==> src/rtl/au_pkg.sv <==
// Shared definitions for the fixed-point arithmetic unit: op codes, FSM
// state codes and the saturation limits used by every result path.
package au_pkg;

    typedef logic [1:0] au_op_t;
    typedef logic [1:0] au_state_t;

    localparam au_op_t OP_ADD = 2'b00;
    localparam au_op_t OP_SUB = 2'b01;
    localparam au_op_t OP_MUL = 2'b10;
    localparam au_op_t OP_DIV = 2'b11;

    localparam au_state_t ST_IDLE    = 2'b00;
    localparam au_state_t ST_DIV_RUN = 2'b01;
    localparam au_state_t ST_DIV_FIN = 2'b10;

    // Largest / smallest two's-complement value of a w-bit word (w <= 32).
    function automatic logic signed [63:0] sat_max(input int unsigned w);
        return (64'sd1 <<< (w - 1)) - 64'sd1;
    endfunction

    function automatic logic signed [63:0] sat_min(input int unsigned w);
        return -(64'sd1 <<< (w - 1));
    endfunction

endpackage

==> src/rtl/fxp_div_core.sv <==
// Iterative restoring divider on unsigned magnitudes: one quotient bit per
// clock, NUM_W iterations after load.
module fxp_div_core #(
    parameter int unsigned NUM_W = 24,
    parameter int unsigned DEN_W = 17
) (
    input  logic             clk,
    input  logic             rst,
    input  logic             load_i,
    input  logic [NUM_W-1:0] dividend_i,
    input  logic [DEN_W-1:0] divisor_i,
    output logic             busy_o,
    output logic             last_o,
    output logic             valid_o,
    output logic [NUM_W-1:0] quotient_o
);

    localparam int unsigned CNT_W = $clog2(NUM_W + 1);

    logic [DEN_W-1:0] rem_q, rem_d;
    logic [NUM_W-1:0] quo_q, quo_d;
    logic [DEN_W-1:0] den_q;
    logic [CNT_W-1:0] cnt_q;
    logic             valid_q;

    logic [DEN_W:0]   trial;
    logic [DEN_W-1:0] diff;
    logic             ge;

    // NOTE: every variable gets a value on every path through always_comb, so no latch is inferred.
    always_comb begin
        trial = {rem_q, quo_q[NUM_W-1]};
        ge    = (trial >= {1'b0, den_q});
        // Only taken when trial >= den, where the low DEN_W bits hold the exact difference.
        diff  = trial[DEN_W-1:0] - den_q;
        rem_d = ge ? diff : trial[DEN_W-1:0];
        quo_d = {quo_q[NUM_W-2:0], ge};
    end

    // NOTE: sequential state uses non-blocking assignments so all registers update from pre-edge values.
    always_ff @(posedge clk) begin
        if (rst) begin
            rem_q   <= '0;
            quo_q   <= '0;
            den_q   <= '0;
            cnt_q   <= '0;
            valid_q <= 1'b0;
        end else if (load_i) begin
            rem_q   <= '0;
            quo_q   <= dividend_i;
            den_q   <= divisor_i;
            cnt_q   <= CNT_W'(NUM_W);
            valid_q <= 1'b0;
        end else if (cnt_q != '0) begin
            rem_q <= rem_d;
            quo_q <= quo_d;
            cnt_q <= cnt_q - CNT_W'(1);
            if (cnt_q == CNT_W'(1)) begin
                valid_q <= 1'b1;
            end
        end
    end

    assign busy_o     = (cnt_q != '0);
    assign last_o     = (cnt_q == CNT_W'(1));
    assign valid_o    = valid_q;
    assign quotient_o = quo_q;

endmodule

==> src/rtl/fxp_arith_unit.sv <==
// Signed Q(WIDTH-FRAC).FRAC arithmetic unit: single-cycle saturating
// ADD/SUB/MUL and a multi-cycle DIV, with sticky done/flag outputs.
module fxp_arith_unit
    import au_pkg::*;
#(
    parameter int unsigned WIDTH = 16,
    parameter int unsigned FRAC  = 8
) (
    input  logic             clk,
    input  logic             rst,
    input  logic             start_i,
    input  logic [1:0]       op_i,
    input  logic [WIDTH-1:0] opa_i,
    input  logic [WIDTH-1:0] opb_i,
    output logic [WIDTH-1:0] result_o,
    output logic             done_o,
    output logic             busy_o,
    output logic             ovf_o,
    output logic             div0_o
);

    localparam int unsigned NUM_W = WIDTH + FRAC;
    localparam int unsigned DEN_W = WIDTH + 1;
    localparam logic signed [63:0] SAT_MAX = sat_max(WIDTH);
    localparam logic signed [63:0] SAT_MIN = sat_min(WIDTH);

    // Returns {ovf, clamped value}.
    function automatic logic [WIDTH:0] saturate(input logic signed [63:0] v);
        if (v > SAT_MAX) begin
            return {1'b1, SAT_MAX[WIDTH-1:0]};
        end else if (v < SAT_MIN) begin
            return {1'b1, SAT_MIN[WIDTH-1:0]};
        end
        return {1'b0, v[WIDTH-1:0]};
    endfunction

    au_state_t        state_q, state_d;
    logic [WIDTH-1:0] result_q, result_d;
    logic             done_q, done_d;
    logic             ovf_q, ovf_d;
    logic             div0_q, div0_d;
    logic             quo_neg_q, quo_neg_d;
    logic             a_neg_q, a_neg_d;
    logic             by_zero_q, by_zero_d;

    logic signed [WIDTH-1:0]   a_s, b_s;
    logic signed [WIDTH:0]     a_ext, b_ext, a_abs, b_abs;
    logic signed [2*WIDTH-1:0] a_w, b_w, prod, prod_sh;
    logic signed [63:0]        div_mag;
    logic [WIDTH:0]            add_sat, sub_sat, mul_sat, div_sat;

    logic             div_load;
    logic             div_busy, div_last, div_valid;
    logic [NUM_W-1:0] div_dividend, div_quo;
    logic [DEN_W-1:0] div_divisor;

    assign a_s   = opa_i;
    assign b_s   = opb_i;
    assign a_ext = (WIDTH + 1)'(a_s);
    assign b_ext = (WIDTH + 1)'(b_s);
    // One extra bit keeps |most negative| representable.
    assign a_abs = a_ext[WIDTH] ? -a_ext : a_ext;
    assign b_abs = b_ext[WIDTH] ? -b_ext : b_ext;

    assign a_w     = (2 * WIDTH)'(a_s);
    assign b_w     = (2 * WIDTH)'(b_s);
    assign prod    = a_w * b_w;
    assign prod_sh = prod >>> FRAC;

    assign add_sat = saturate(64'(a_ext + b_ext));
    assign sub_sat = saturate(64'(a_ext - b_ext));
    assign mul_sat = saturate(64'(prod_sh));

    assign div_dividend = NUM_W'(unsigned'(a_abs)) << FRAC;
    assign div_divisor  = unsigned'(b_abs);
    assign div_mag      = signed'(64'(div_quo));
    assign div_sat      = saturate(quo_neg_q ? -div_mag : div_mag);

    fxp_div_core #(
        .NUM_W (NUM_W),
        .DEN_W (DEN_W)
    ) u_div_core (
        .clk        (clk),
        .rst        (rst),
        .load_i     (div_load),
        .dividend_i (div_dividend),
        .divisor_i  (div_divisor),
        .busy_o     (div_busy),
        .last_o     (div_last),
        .valid_o    (div_valid),
        .quotient_o (div_quo)
    );

    always_comb begin
        state_d   = state_q;
        result_d  = result_q;
        done_d    = done_q;
        ovf_d     = ovf_q;
        div0_d    = div0_q;
        quo_neg_d = quo_neg_q;
        a_neg_d   = a_neg_q;
        by_zero_d = by_zero_q;
        div_load  = 1'b0;

        unique case (state_q)
            ST_IDLE: begin
                if (start_i) begin
                    done_d = 1'b1;
                    ovf_d  = 1'b0;
                    div0_d = 1'b0;
                    unique case (op_i)
                        OP_ADD: {ovf_d, result_d} = add_sat;
                        OP_SUB: {ovf_d, result_d} = sub_sat;
                        OP_MUL: {ovf_d, result_d} = mul_sat;
                        default: begin
                            done_d    = 1'b0;
                            quo_neg_d = a_s[WIDTH-1] ^ b_s[WIDTH-1];
                            a_neg_d   = a_s[WIDTH-1];
                            by_zero_d = (opb_i == '0);
                            if (opb_i == '0) begin
                                state_d = ST_DIV_FIN;
                            end else begin
                                div_load = 1'b1;
                                state_d  = ST_DIV_RUN;
                            end
                        end
                    endcase
                end
            end
            ST_DIV_RUN: begin
                // Leave on the edge that retires the final quotient bit.
                if (div_last || !div_busy) begin
                    state_d = ST_DIV_FIN;
                end
            end
            ST_DIV_FIN: begin
                if (by_zero_q) begin
                    result_d = a_neg_q ? SAT_MIN[WIDTH-1:0] : SAT_MAX[WIDTH-1:0];
                    ovf_d    = 1'b1;
                    div0_d   = 1'b1;
                    done_d   = 1'b1;
                    state_d  = ST_IDLE;
                end else if (div_valid) begin
                    {ovf_d, result_d} = div_sat;
                    done_d  = 1'b1;
                    state_d = ST_IDLE;
                end
            end
            default: state_d = ST_IDLE;
        endcase
    end

    always_ff @(posedge clk) begin
        if (rst) begin
            state_q   <= ST_IDLE;
            result_q  <= '0;
            done_q    <= 1'b0;
            ovf_q     <= 1'b0;
            div0_q    <= 1'b0;
            quo_neg_q <= 1'b0;
            a_neg_q   <= 1'b0;
            by_zero_q <= 1'b0;
        end else begin
            state_q   <= state_d;
            result_q  <= result_d;
            done_q    <= done_d;
            ovf_q     <= ovf_d;
            div0_q    <= div0_d;
            quo_neg_q <= quo_neg_d;
            a_neg_q   <= a_neg_d;
            by_zero_q <= by_zero_d;
        end
    end

    assign result_o = result_q;
    assign done_o   = done_q;
    assign busy_o   = (state_q != ST_IDLE);
    assign ovf_o    = ovf_q;
    assign div0_o   = div0_q;

endmodule

==> config.mk <==
export PLATFORM = asap7
export DESIGN_NAME = fxp_arith_unit
export DESIGN_NICKNAME = d
export VERILOG_FILES = /design/src/rtl/au_pkg.sv /design/src/rtl/fxp_div_core.sv /design/src/rtl/fxp_arith_unit.sv
export SDC_FILE = /design/constraint.sdc
export NUM_CORES = 1
export LEC_CHECK = 0
export CAP_MARGIN = 30
export CORE_MARGIN = 1.5
export CORE_UTILIZATION = 60
export CORNER = BC
export DETAILED_ROUTE_END_ITERATION = 10
export DONT_BUFFER_PORTS = 1
export PLACE_DENSITY = 0.77
export SLEW_MARGIN = 5
export SYNTH_ARGS = -nofsm -noshare
export SYNTH_HDL_FRONTEND = slang
export SYNTH_HIERARCHICAL = 1
export SYNTH_MINIMUM_KEEP_SIZE = 0
export SYNTH_SLANG_ARGS = --single-unit
==> constraint.sdc <==
# times in ps, capacitances in fF
create_clock -name clk -period 1009 [get_ports clk]
set_input_delay 201.8 -clock clk [delete_from_list [all_inputs] [get_ports clk]]
set_output_delay 201.8 -clock clk [all_outputs]
set_load 1 [all_outputs]
==> flow_summary.yaml, run 1 <==
setup_path:
  crit_path_start_kind: "input pin"
  cp.required_ps: 1044
  crit_path_end_kind: "register"
  r2r_slack_ps: 561
  critical_path_class: "input pin to register"
  critPathLaunch: "opb_i[2]"
  worstPathArrival_ps: 996
  r2r-end: "result_o[1]"
  cp-endpoint: "result_o[4]"
  reg2reg_from: "u_div_core/quotient_o[2]"
  path_max_fanout: 24
  r2r.worst_path.cells: 15
placed_design:
  placed_cell_area_um2: 274
  routabilityCongestion: 0.626
  hpwl_mm: 4.89
  portBuffers: 0
timing:
  slew_headroom_pct: 42.5
  setup_tns_ps: 0
  hold_viol: 0
  grt_setup_unrepaired: "no"
  fin_crit_sh_pct: 95.2
  maxSlewViolCount: 0
  worst_slew_pin_slew_ps: 184
  fmax_mhz: 1040
  post-route-min-period_ps: 961
  setup-violations-final: 0
  fin_worst_skew_ps: 3.94
yosys:
  syn_inst: 2503
  synth_warnings: 33
  synth_cell_types: 45
  async_reset_ff_share_pct: 0
  ys_seq_elements: 88
  synth_area_um2: 278
  synthFlopType: "DFFHQNx1"
  avgSynthCellArea_um2: 0.111
  yosysSeqAreaShare_pct: 9.22
clock_tree:
  cts_tree: "done"
  postCtsResizedCells: 0
  clock_path_buffers: 2
  clk_pin_slew_worst_paths_ps: 15
  clk_latency_ps: 44
  cts_max_level: 3
  clock-sinks: 88
  cts_root_buffer: "BUFx8"
  cts_buffers: 9
  holdBufCountCts: 0
detailed_routing:
  firstDrtPassIters: 4
  antenna_left: 0
  wl_per_cell_um: 2.41
  via_per_inst: 7.94
  route.detailed.drc: 0
  num_vias: 20300
  routed_wl_mm: 6.17
  drt_iter0_drc: 655
global_route:
  grt_pass1_wl_mm: 9.68
  grt_usage_pct: 12.1
  gr-total-overflow: 0
  grt_max_degree: 47
  grt_pass1_vias: 18500
floorplanning:
  dieArea_um2: 602
  die_w_um: 24.5
  core-area_um2: 458
  rows: 79
  ios: 57
  initial_utilization_pct: 60.7
  fp.dieH_um: 24.5
layout:
  final_cell_mix: "INVx1, AND2x2, FAx1"
  layout.nets: 2660
  area_growth_syn_to_layout_pct: -0.299
  layout_commonest_cell: "INVx1"
  fillers: 2386
  final_area_um2: 278
  layout-drive-gt1-share_pct: 40.5
  antenna_cells: 0
worst_hold_path:
  worstHoldStart: "done_o"
  hp-class: "register to register"
run_status:
  outcome: "finished clean"
job:
  cap_violations: 0
## through the flow
step / instances / setup WS, ps / utilization, % / hold WS (ps)
2_1_floorplan: 2511 / 43.0 / - / 39.1
3_3_place_gp: 2542 / -8.98 / 59.7 / 40.4
3_5_place_dp: 2543 / -20.7 / 59.7 / 41.2
4_1_cts: 2559 / 29.4 / 60.5 / 41.4
5_1_grt: 2560 / 25.2 / 60.5 / 42.0
6_report: 2560 / 48.2 / 60.5 / 41.3
## routing by layer
metal	track usage (%)	share of wire (%)	routed length, um
M7	0	0	0
M6	0	0	0
M5	1.35	1.4	88
M4	3.34	15	949
M3	24.8	49	3050
M2	29.1	34	2080
## worst max-delay path: stages
cell and delay [ps]:
XNOR2x2 26, XNOR2x2 26, AND2x2 27, OA21x2 20, AO21x1 18, NAND2x1 15
INVx1 43, FAx1 52, INVx1 15, FAx1 30, INVx1 15, FAx1 30
INVx1 13, FAx1 85, XOR2x2 49, NAND2x1 12, OA21x2 23, MAJx2 22
MAJx2 20, OA21x2 20, OA211x2 26, AO221x1 29, AO211x2 19, OR5x1 42
OAI21x1 43, AO211x2 36, AND3x2 19
## cell type report
cell class	instances	area (um^2)	share of cell area [%]
inverter	487	21.3	7.69
timing repair buffer	8	0.758	0.273
clock inverter	5	1.39	0.499
clock buffer	11	2.25	0.809
tie	9	0.394	0.142
sequential	88	25.7	9.25
multi-input combinational	1794	221	79.7
tap	158	4.61	1.66
## how the worst min path moves through the flow
stage | cells past startpoint | endpoint | slack (ps)
floorplan | 1 | done_o | 39
global placement | 1 | done_o | 40
finish | 1 | done_o | 41
CTS | 1 | done_o | 41
detailed placement | 1 | done_o | 41
global route | 1 | done_o | 42
## Yosys cell counts (32+ instances only)
cell / count / share of area, %
AND3x1: 65 / 2.0
NAND2x1: 117 / 3.7
AND4x1: 32 / 1.2
OA211x2: 82 / 3.4
OR3x1: 65 / 2.0
BUFx2: 120 / 3.1
NOR2x1: 53 / 1.7
FAx1: 226 / 17
XOR2x2: 86 / 5.0
AO21x1: 128 / 4.0
DFFHQNx1: 88 / 9.2
OR2x2: 61 / 1.9
XNOR2x2: 174 / 10
AND2x2: 325 / 10
OA21x2: 77 / 2.8
MAJx2: 98 / 4.6
INVx1: 484 / 7.6
## registers in the layout, summed over array words and instances (netlist names)
register / flops
u_div_core/quotient_o: 24
u_div_core/den_q: 17
u_div_core/rem_q: 17
result_o: 16
u_div_core/cnt_q: 5
state_q: 2
a_neg_q: 1
by_zero_q: 1
div0_o: 1
done_o: 1
ovf_o: 1
quo_neg_q: 1
u_div_core/valid_o: 1
## kinds of logic (layout without fill, tap and decap cells)
group                      count (synthesis)  count (layout)  synth area share, %
xor gates and xnor gates                 262             262                 15.1
adders and majority gates                324             324                 21.2
and+or+nand+nor                          761             761                 24.6
other                                      1               9               0.0157
AOI/OAI and AO/OA                        447             447                 18.5
DFF                                       88              88                 9.22
buffers and inverters                    620             511                 11.3
## repair_timing
item | in CTS | in global routing
endpoints found under the hold margin | 0 | 0
setup endpoints to repair | 0 | 3
setup buffers | 0 | 1
Power of run 1 is left out: the tool's default activity adds up to more than one toggle a clock period on the data nets, which glitch-free logic cannot reach.
==> run 2, diff against run 1 <==
--- a/config.mk
+++ b/config.mk
@@ -6,6 +6,7 @@
 export NUM_CORES = 1
 export LEC_CHECK = 0
 export CAP_MARGIN = 30
+export CORE_ASPECT_RATIO = 1.5
 export CORE_MARGIN = 1.5
 export CORE_UTILIZATION = 60
 export CORNER = BC
==> run 2 against run 1 <==
Clock-buffer cell count stayed put. Cell count rose by 1.5%. Clock skew fell by 0.40 ps. Routed wire length up 2.4%. Register-to-register slack improved by 3 ps. Critical path type unchanged. Critical endpoint is now result_o[6].
==> flow_summary.yaml, run 2 (synthesized netlist as in run 1, its figures left out) <==
run_status:
  outcome: "finished clean"
timing:
  fin_worst_skew_ps: 3.54
  setup_tns_ps: 0
  setup-violations-final: 0
  grt_setup_unrepaired: "no"
  worst_slew_pin_slew_ps: 186
  fin_crit_sh_pct: 96.2
  maxSlewViolCount: 0
  slew_headroom_pct: 41.9
  hold_viol: 0
  fmax_mhz: 1030
  post-route-min-period_ps: 971
job:
  cap_violations: 0
detailed_routing:
  drt_iter0_drc: 602
  antenna_left: 0
  via_per_inst: 7.75
  route.detailed.drc: 0
  firstDrtPassIters: 4
  wl_per_cell_um: 2.43
  num_vias: 20100
  routed_wl_mm: 6.31
setup_path:
  crit_path_frequent_cell: "INVx1"
  path_max_fanout: 46
  slowest_stage: "FAx1"
  cp.required_ps: 1044
  critical_path_class: "input pin to register"
  crit_buf_inv: 5
  crit_path_start_kind: "input pin"
  crit_path_end_kind: "register"
  crit_family: "adder cells"
  slowest_delay_ps: 88
  worstPathArrival_ps: 1006
layout:
  layout-drive-gt1-share_pct: 40.5
  final_cell_mix: "INVx1, AND2x2, FAx1"
  layout.nets: 2663
  antenna_cells: 0
  area_growth_syn_to_layout_pct: -0.330
  fillers: 2465
  layout_commonest_cell: "INVx1"
  largest_reg_flops: 24
  utilization_pct: 60.4
  final_area_um2: 277
  instances_no_fill: 2598
global_route:
  gr-total-overflow: 0
  grt_pass1_wl_mm: 9.89
  grt_usage_pct: 12.5
  grt_pass1_vias: 19400
  grt_max_degree: 47
placed_design:
  placed_cell_area_um2: 275
  dpl.cell_count: 2578
  portBuffers: 0
  hpwl_mm: 5.13
  routabilityCongestion: 0.646
floorplanning:
  core-area_um2: 460
  rows: 97
  ios: 57
  fp.dieH_um: 29.4
  initial_utilization_pct: 60.6
  dieArea_um2: 605
  die_w_um: 20.6
clock_tree:
  clk_pin_slew_worst_paths_ps: 13
  clock_path_buffers: 2
  cts_max_level: 3
  clock-sinks: 88
  cts_root_buffer: "BUFx8"
  cts_tree: "done"
  cts_buffers: 9
  clk_latency_ps: 43
worst_hold_path:
  hp-class: "register to register"
run 2: changes by cell type in the layout (fill, tap and decap cells not counted), sizes merged:
cell,delta
CKINVDC,-4
INV,+3
BUF,+3
run 2: final timing paths:
| kind | endpoint | cells past startpoint | slack (ps) | start |
|---|---|---|---|---|
| max reg2reg | result_o[1] | 15 | 564 | u_div_core/quotient_o[0] |
| max | result_o[6] | 26 | 38 | opa_i[15] |
| min | done_o | 1 | 41 | done_o |
| min reg2reg | done_o | 1 | 41 | done_o |
run 2: worst register-to-register path, delay by kind of cell (launching register included):
kind | cells | stage delay [ps]
buf+inv | 1 | 18
simple gates | 7 | 234
xor+xnor | 1 | 31
fa+ha+maj | 1 | 21
compound gates | 5 | 94
flops | 1 | 41
run 2: final cells by class:
type                            count  area (um^2)  share of cell area [%]
Clock inverter                      4        0.350                   0.126
Tap cell                          194         5.66                    2.04
Inverter                          487         21.3                    7.69
Multi-Input combinational cell   1794          221                    79.7
Clock buffer                       11         1.88                   0.678
Timing Repair Buffer               11         1.02                   0.368
Sequential cell                    88         25.7                    9.25
Tie cell                            9        0.394                   0.142
run 2: per-stage QoR:
step	setup slack, ps	hold slack (ps)
finish	38.1	41.3
CTS	26.4	41.1
detailed placement	-24.8	40.1
global route	27.0	42.7
global placement	-9.85	40.6
floorplan	43.0	39.1
run 2: timing repair:
item                       CTS  global route
setup buffers                0             5
hold buffers                 0             0
resized for setup            0             0
setup endpoints to repair    0             5
run 2: per-layer routing:
metal | GRT usage, % | vias up | wire length, um
M7 | 0.194 | - | 11
M6 | 0 | 4 | 0
M5 | 3.38 | 2 | 240
M4 | 2.05 | 123 | 594
M3 | 30.6 | 1245 | 3660
M2 | 23.8 | 11500 | 1810
M1 | - | 7277 | -
Power of run 2 is left out for the same reason.
==> run 3, diff against run 2 <==
--- a/config.mk
+++ b/config.mk
@@ -7,12 +7,12 @@
 export LEC_CHECK = 0
 export CAP_MARGIN = 30
 export CORE_ASPECT_RATIO = 1.5
-export CORE_MARGIN = 1.5
 export CORE_UTILIZATION = 60
 export CORNER = BC
 export DETAILED_ROUTE_END_ITERATION = 10
 export DONT_BUFFER_PORTS = 1
 export PLACE_DENSITY = 0.77
+export REMOVE_ABC_BUFFERS = 1
 export SLEW_MARGIN = 5
 export SYNTH_ARGS = -nofsm -noshare
 export SYNTH_HDL_FRONTEND = slang
==> run 3 against run 2 <==
Sequential share of layout area about the same. Maximum frequency increased by 3.3%. Utilization about the same. Die area fell by 8.1%. Clock-buffer cell count grew 1. Global-route usage grew 1.4 points. Setup slack improved by 31 ps. Via count fell by 0.29%. Final area hardly changed. Critical endpoint unchanged. Largest cell class unchanged. Highest routed layer is now M5.
==> flow_summary.yaml, run 3 (synthesized netlist as in run 1, its figures left out) <==
clock_tree:
  clock_path_buffers: 2
  cts_buffers: 9
  clk_latency_ps: 44
  cts_tree: "done"
  clock-sinks: 88
  holdBufCountCts: 0
  clk_pin_slew_worst_paths_ps: 14
  cts_max_level: 3
  postCtsResizedCells: 0
  cts_root_buffer: "BUFx8"
detailed_routing:
  via_per_inst: 7.74
  firstDrtPassIters: 4
  wl_m2_mm: 1.85
  num_vias: 20100
  drt_iter0_drc: 504
  route.detailed.drc: 0
  wl_m3_mm: 3.56
  wl_per_cell_um: 2.44
  m4_length_um: 709
  routed_wl_mm: 6.34
  antenna_left: 0
floorplanning:
  ios: 57
  dieArea_um2: 556
  die_w_um: 19.6
  rows: 97
  initial_utilization_pct: 60.6
  fp.dieH_um: 28.4
  core-area_um2: 460
layout:
  multi_input_area_um2: 221
  layout-drive-gt1-share_pct: 40.4
  area_growth_syn_to_layout_pct: -0.377
  layout.nets: 2660
  layout_commonest_cell: "INVx1"
  antenna_cells: 0
  ff_latch_area_um2: 25.7
  largest_reg_flops: 24
  fillers: 2490
  final_cell_mix: "INVx1, AND2x2, FAx1"
job:
  cap_violations: 0
placed_design:
  routabilityCongestion: 0.628
  hpwl_mm: 5.08
  portBuffers: 0
setup_path:
  worstPathArrival_ps: 975
  crit_path_start_kind: "input pin"
  r2r.worst_path.cells: 15
  crit_family: "adder cells"
  crit_buf_inv: 4
  path_max_fanout: 27
  slowest_stage: "FAx1"
  crit_path_end_kind: "register"
  critical_path_class: "input pin to register"
  cp.required_ps: 1044
  cp.depth: 27
  slowest_delay_ps: 85
global_route:
  grt_pass1_wl_mm: 9.89
  grt_max_degree: 49
  gr-total-overflow: 0
  grt_pass1_vias: 19400
  grt_usage_pct: 13.9
timing:
  setup-violations-final: 0
  slew_headroom_pct: 41.1
  worst_hold_slack_ps: 44.4
  fin_worst_skew_ps: 3.26
  worst_slew_pin_slew_ps: 189
  fmax_mhz: 1060
  hold_viol: 0
  maxSlewViolCount: 0
  post-route-min-period_ps: 940
  fin_crit_sh_pct: 93.2
  grt_setup_unrepaired: "no"
run_status:
  outcome: "finished clean"
worst_hold_path:
  hp-class: "register to register"
  hold_depth: 1
[run 3: per-stage QoR]
stage	area, um^2	TNS (ps)	setup WS, ps	std cells	util, %
floorplan	269	0	56.5	2378	-
global placement	275	-22.6	-7.52	2577	59.8
detailed placement	275	-179	-25.5	2578	59.8
CTS	277	0	28.4	2592	60.3
global route	277	0	56.3	2594	60.3
finish	277	0	68.8	2594	60.3
[run 3: path summary, 6_finish.rpt]
check	startpoint	to	slack, ps
setup / recovery	opb_i[1]	result_o[6]	69
hold reg to reg	done_o	done_o	44
setup reg to reg	u_div_core/quotient_o[0]	result_o[1]	554
hold / removal	done_o	done_o	44
[run 3: layout make-up]
| type | count | share of cell area, % |
|---|---|---|
| Inverter | 487 | 7.70 |
| Timing Repair Buffer | 8 | 0.294 |
| Clock inverter | 2 | 0.0526 |
| Sequential cell | 88 | 9.25 |
| Clock buffer | 12 | 0.778 |
| Tie cell | 9 | 0.142 |
| Tap cell | 194 | 2.04 |
| Multi-Input combinational cell | 1794 | 79.7 |
[run 3: layer usage]
layer / up-vias / share of wire, % / track usage (%)
M7: - / 0 / 0
M6: 0 / 0 / 0
M5: 0 / 3.5 / 3.55
M4: 158 / 11 / 3.19
M3: 1284 / 56 / 32.8
M2: 11400 / 29 / 27.3
M1: 7270 / - / -
[run 3: what timing repair did]
| action | in CTS | in global routing |
|---|---|---|
| setup endpoints to repair | 0 | 8 |
| setup buffers | 0 | 2 |
| hold endpoints to repair | 0 | 0 |
Power of run 3 is left out for the same reason.
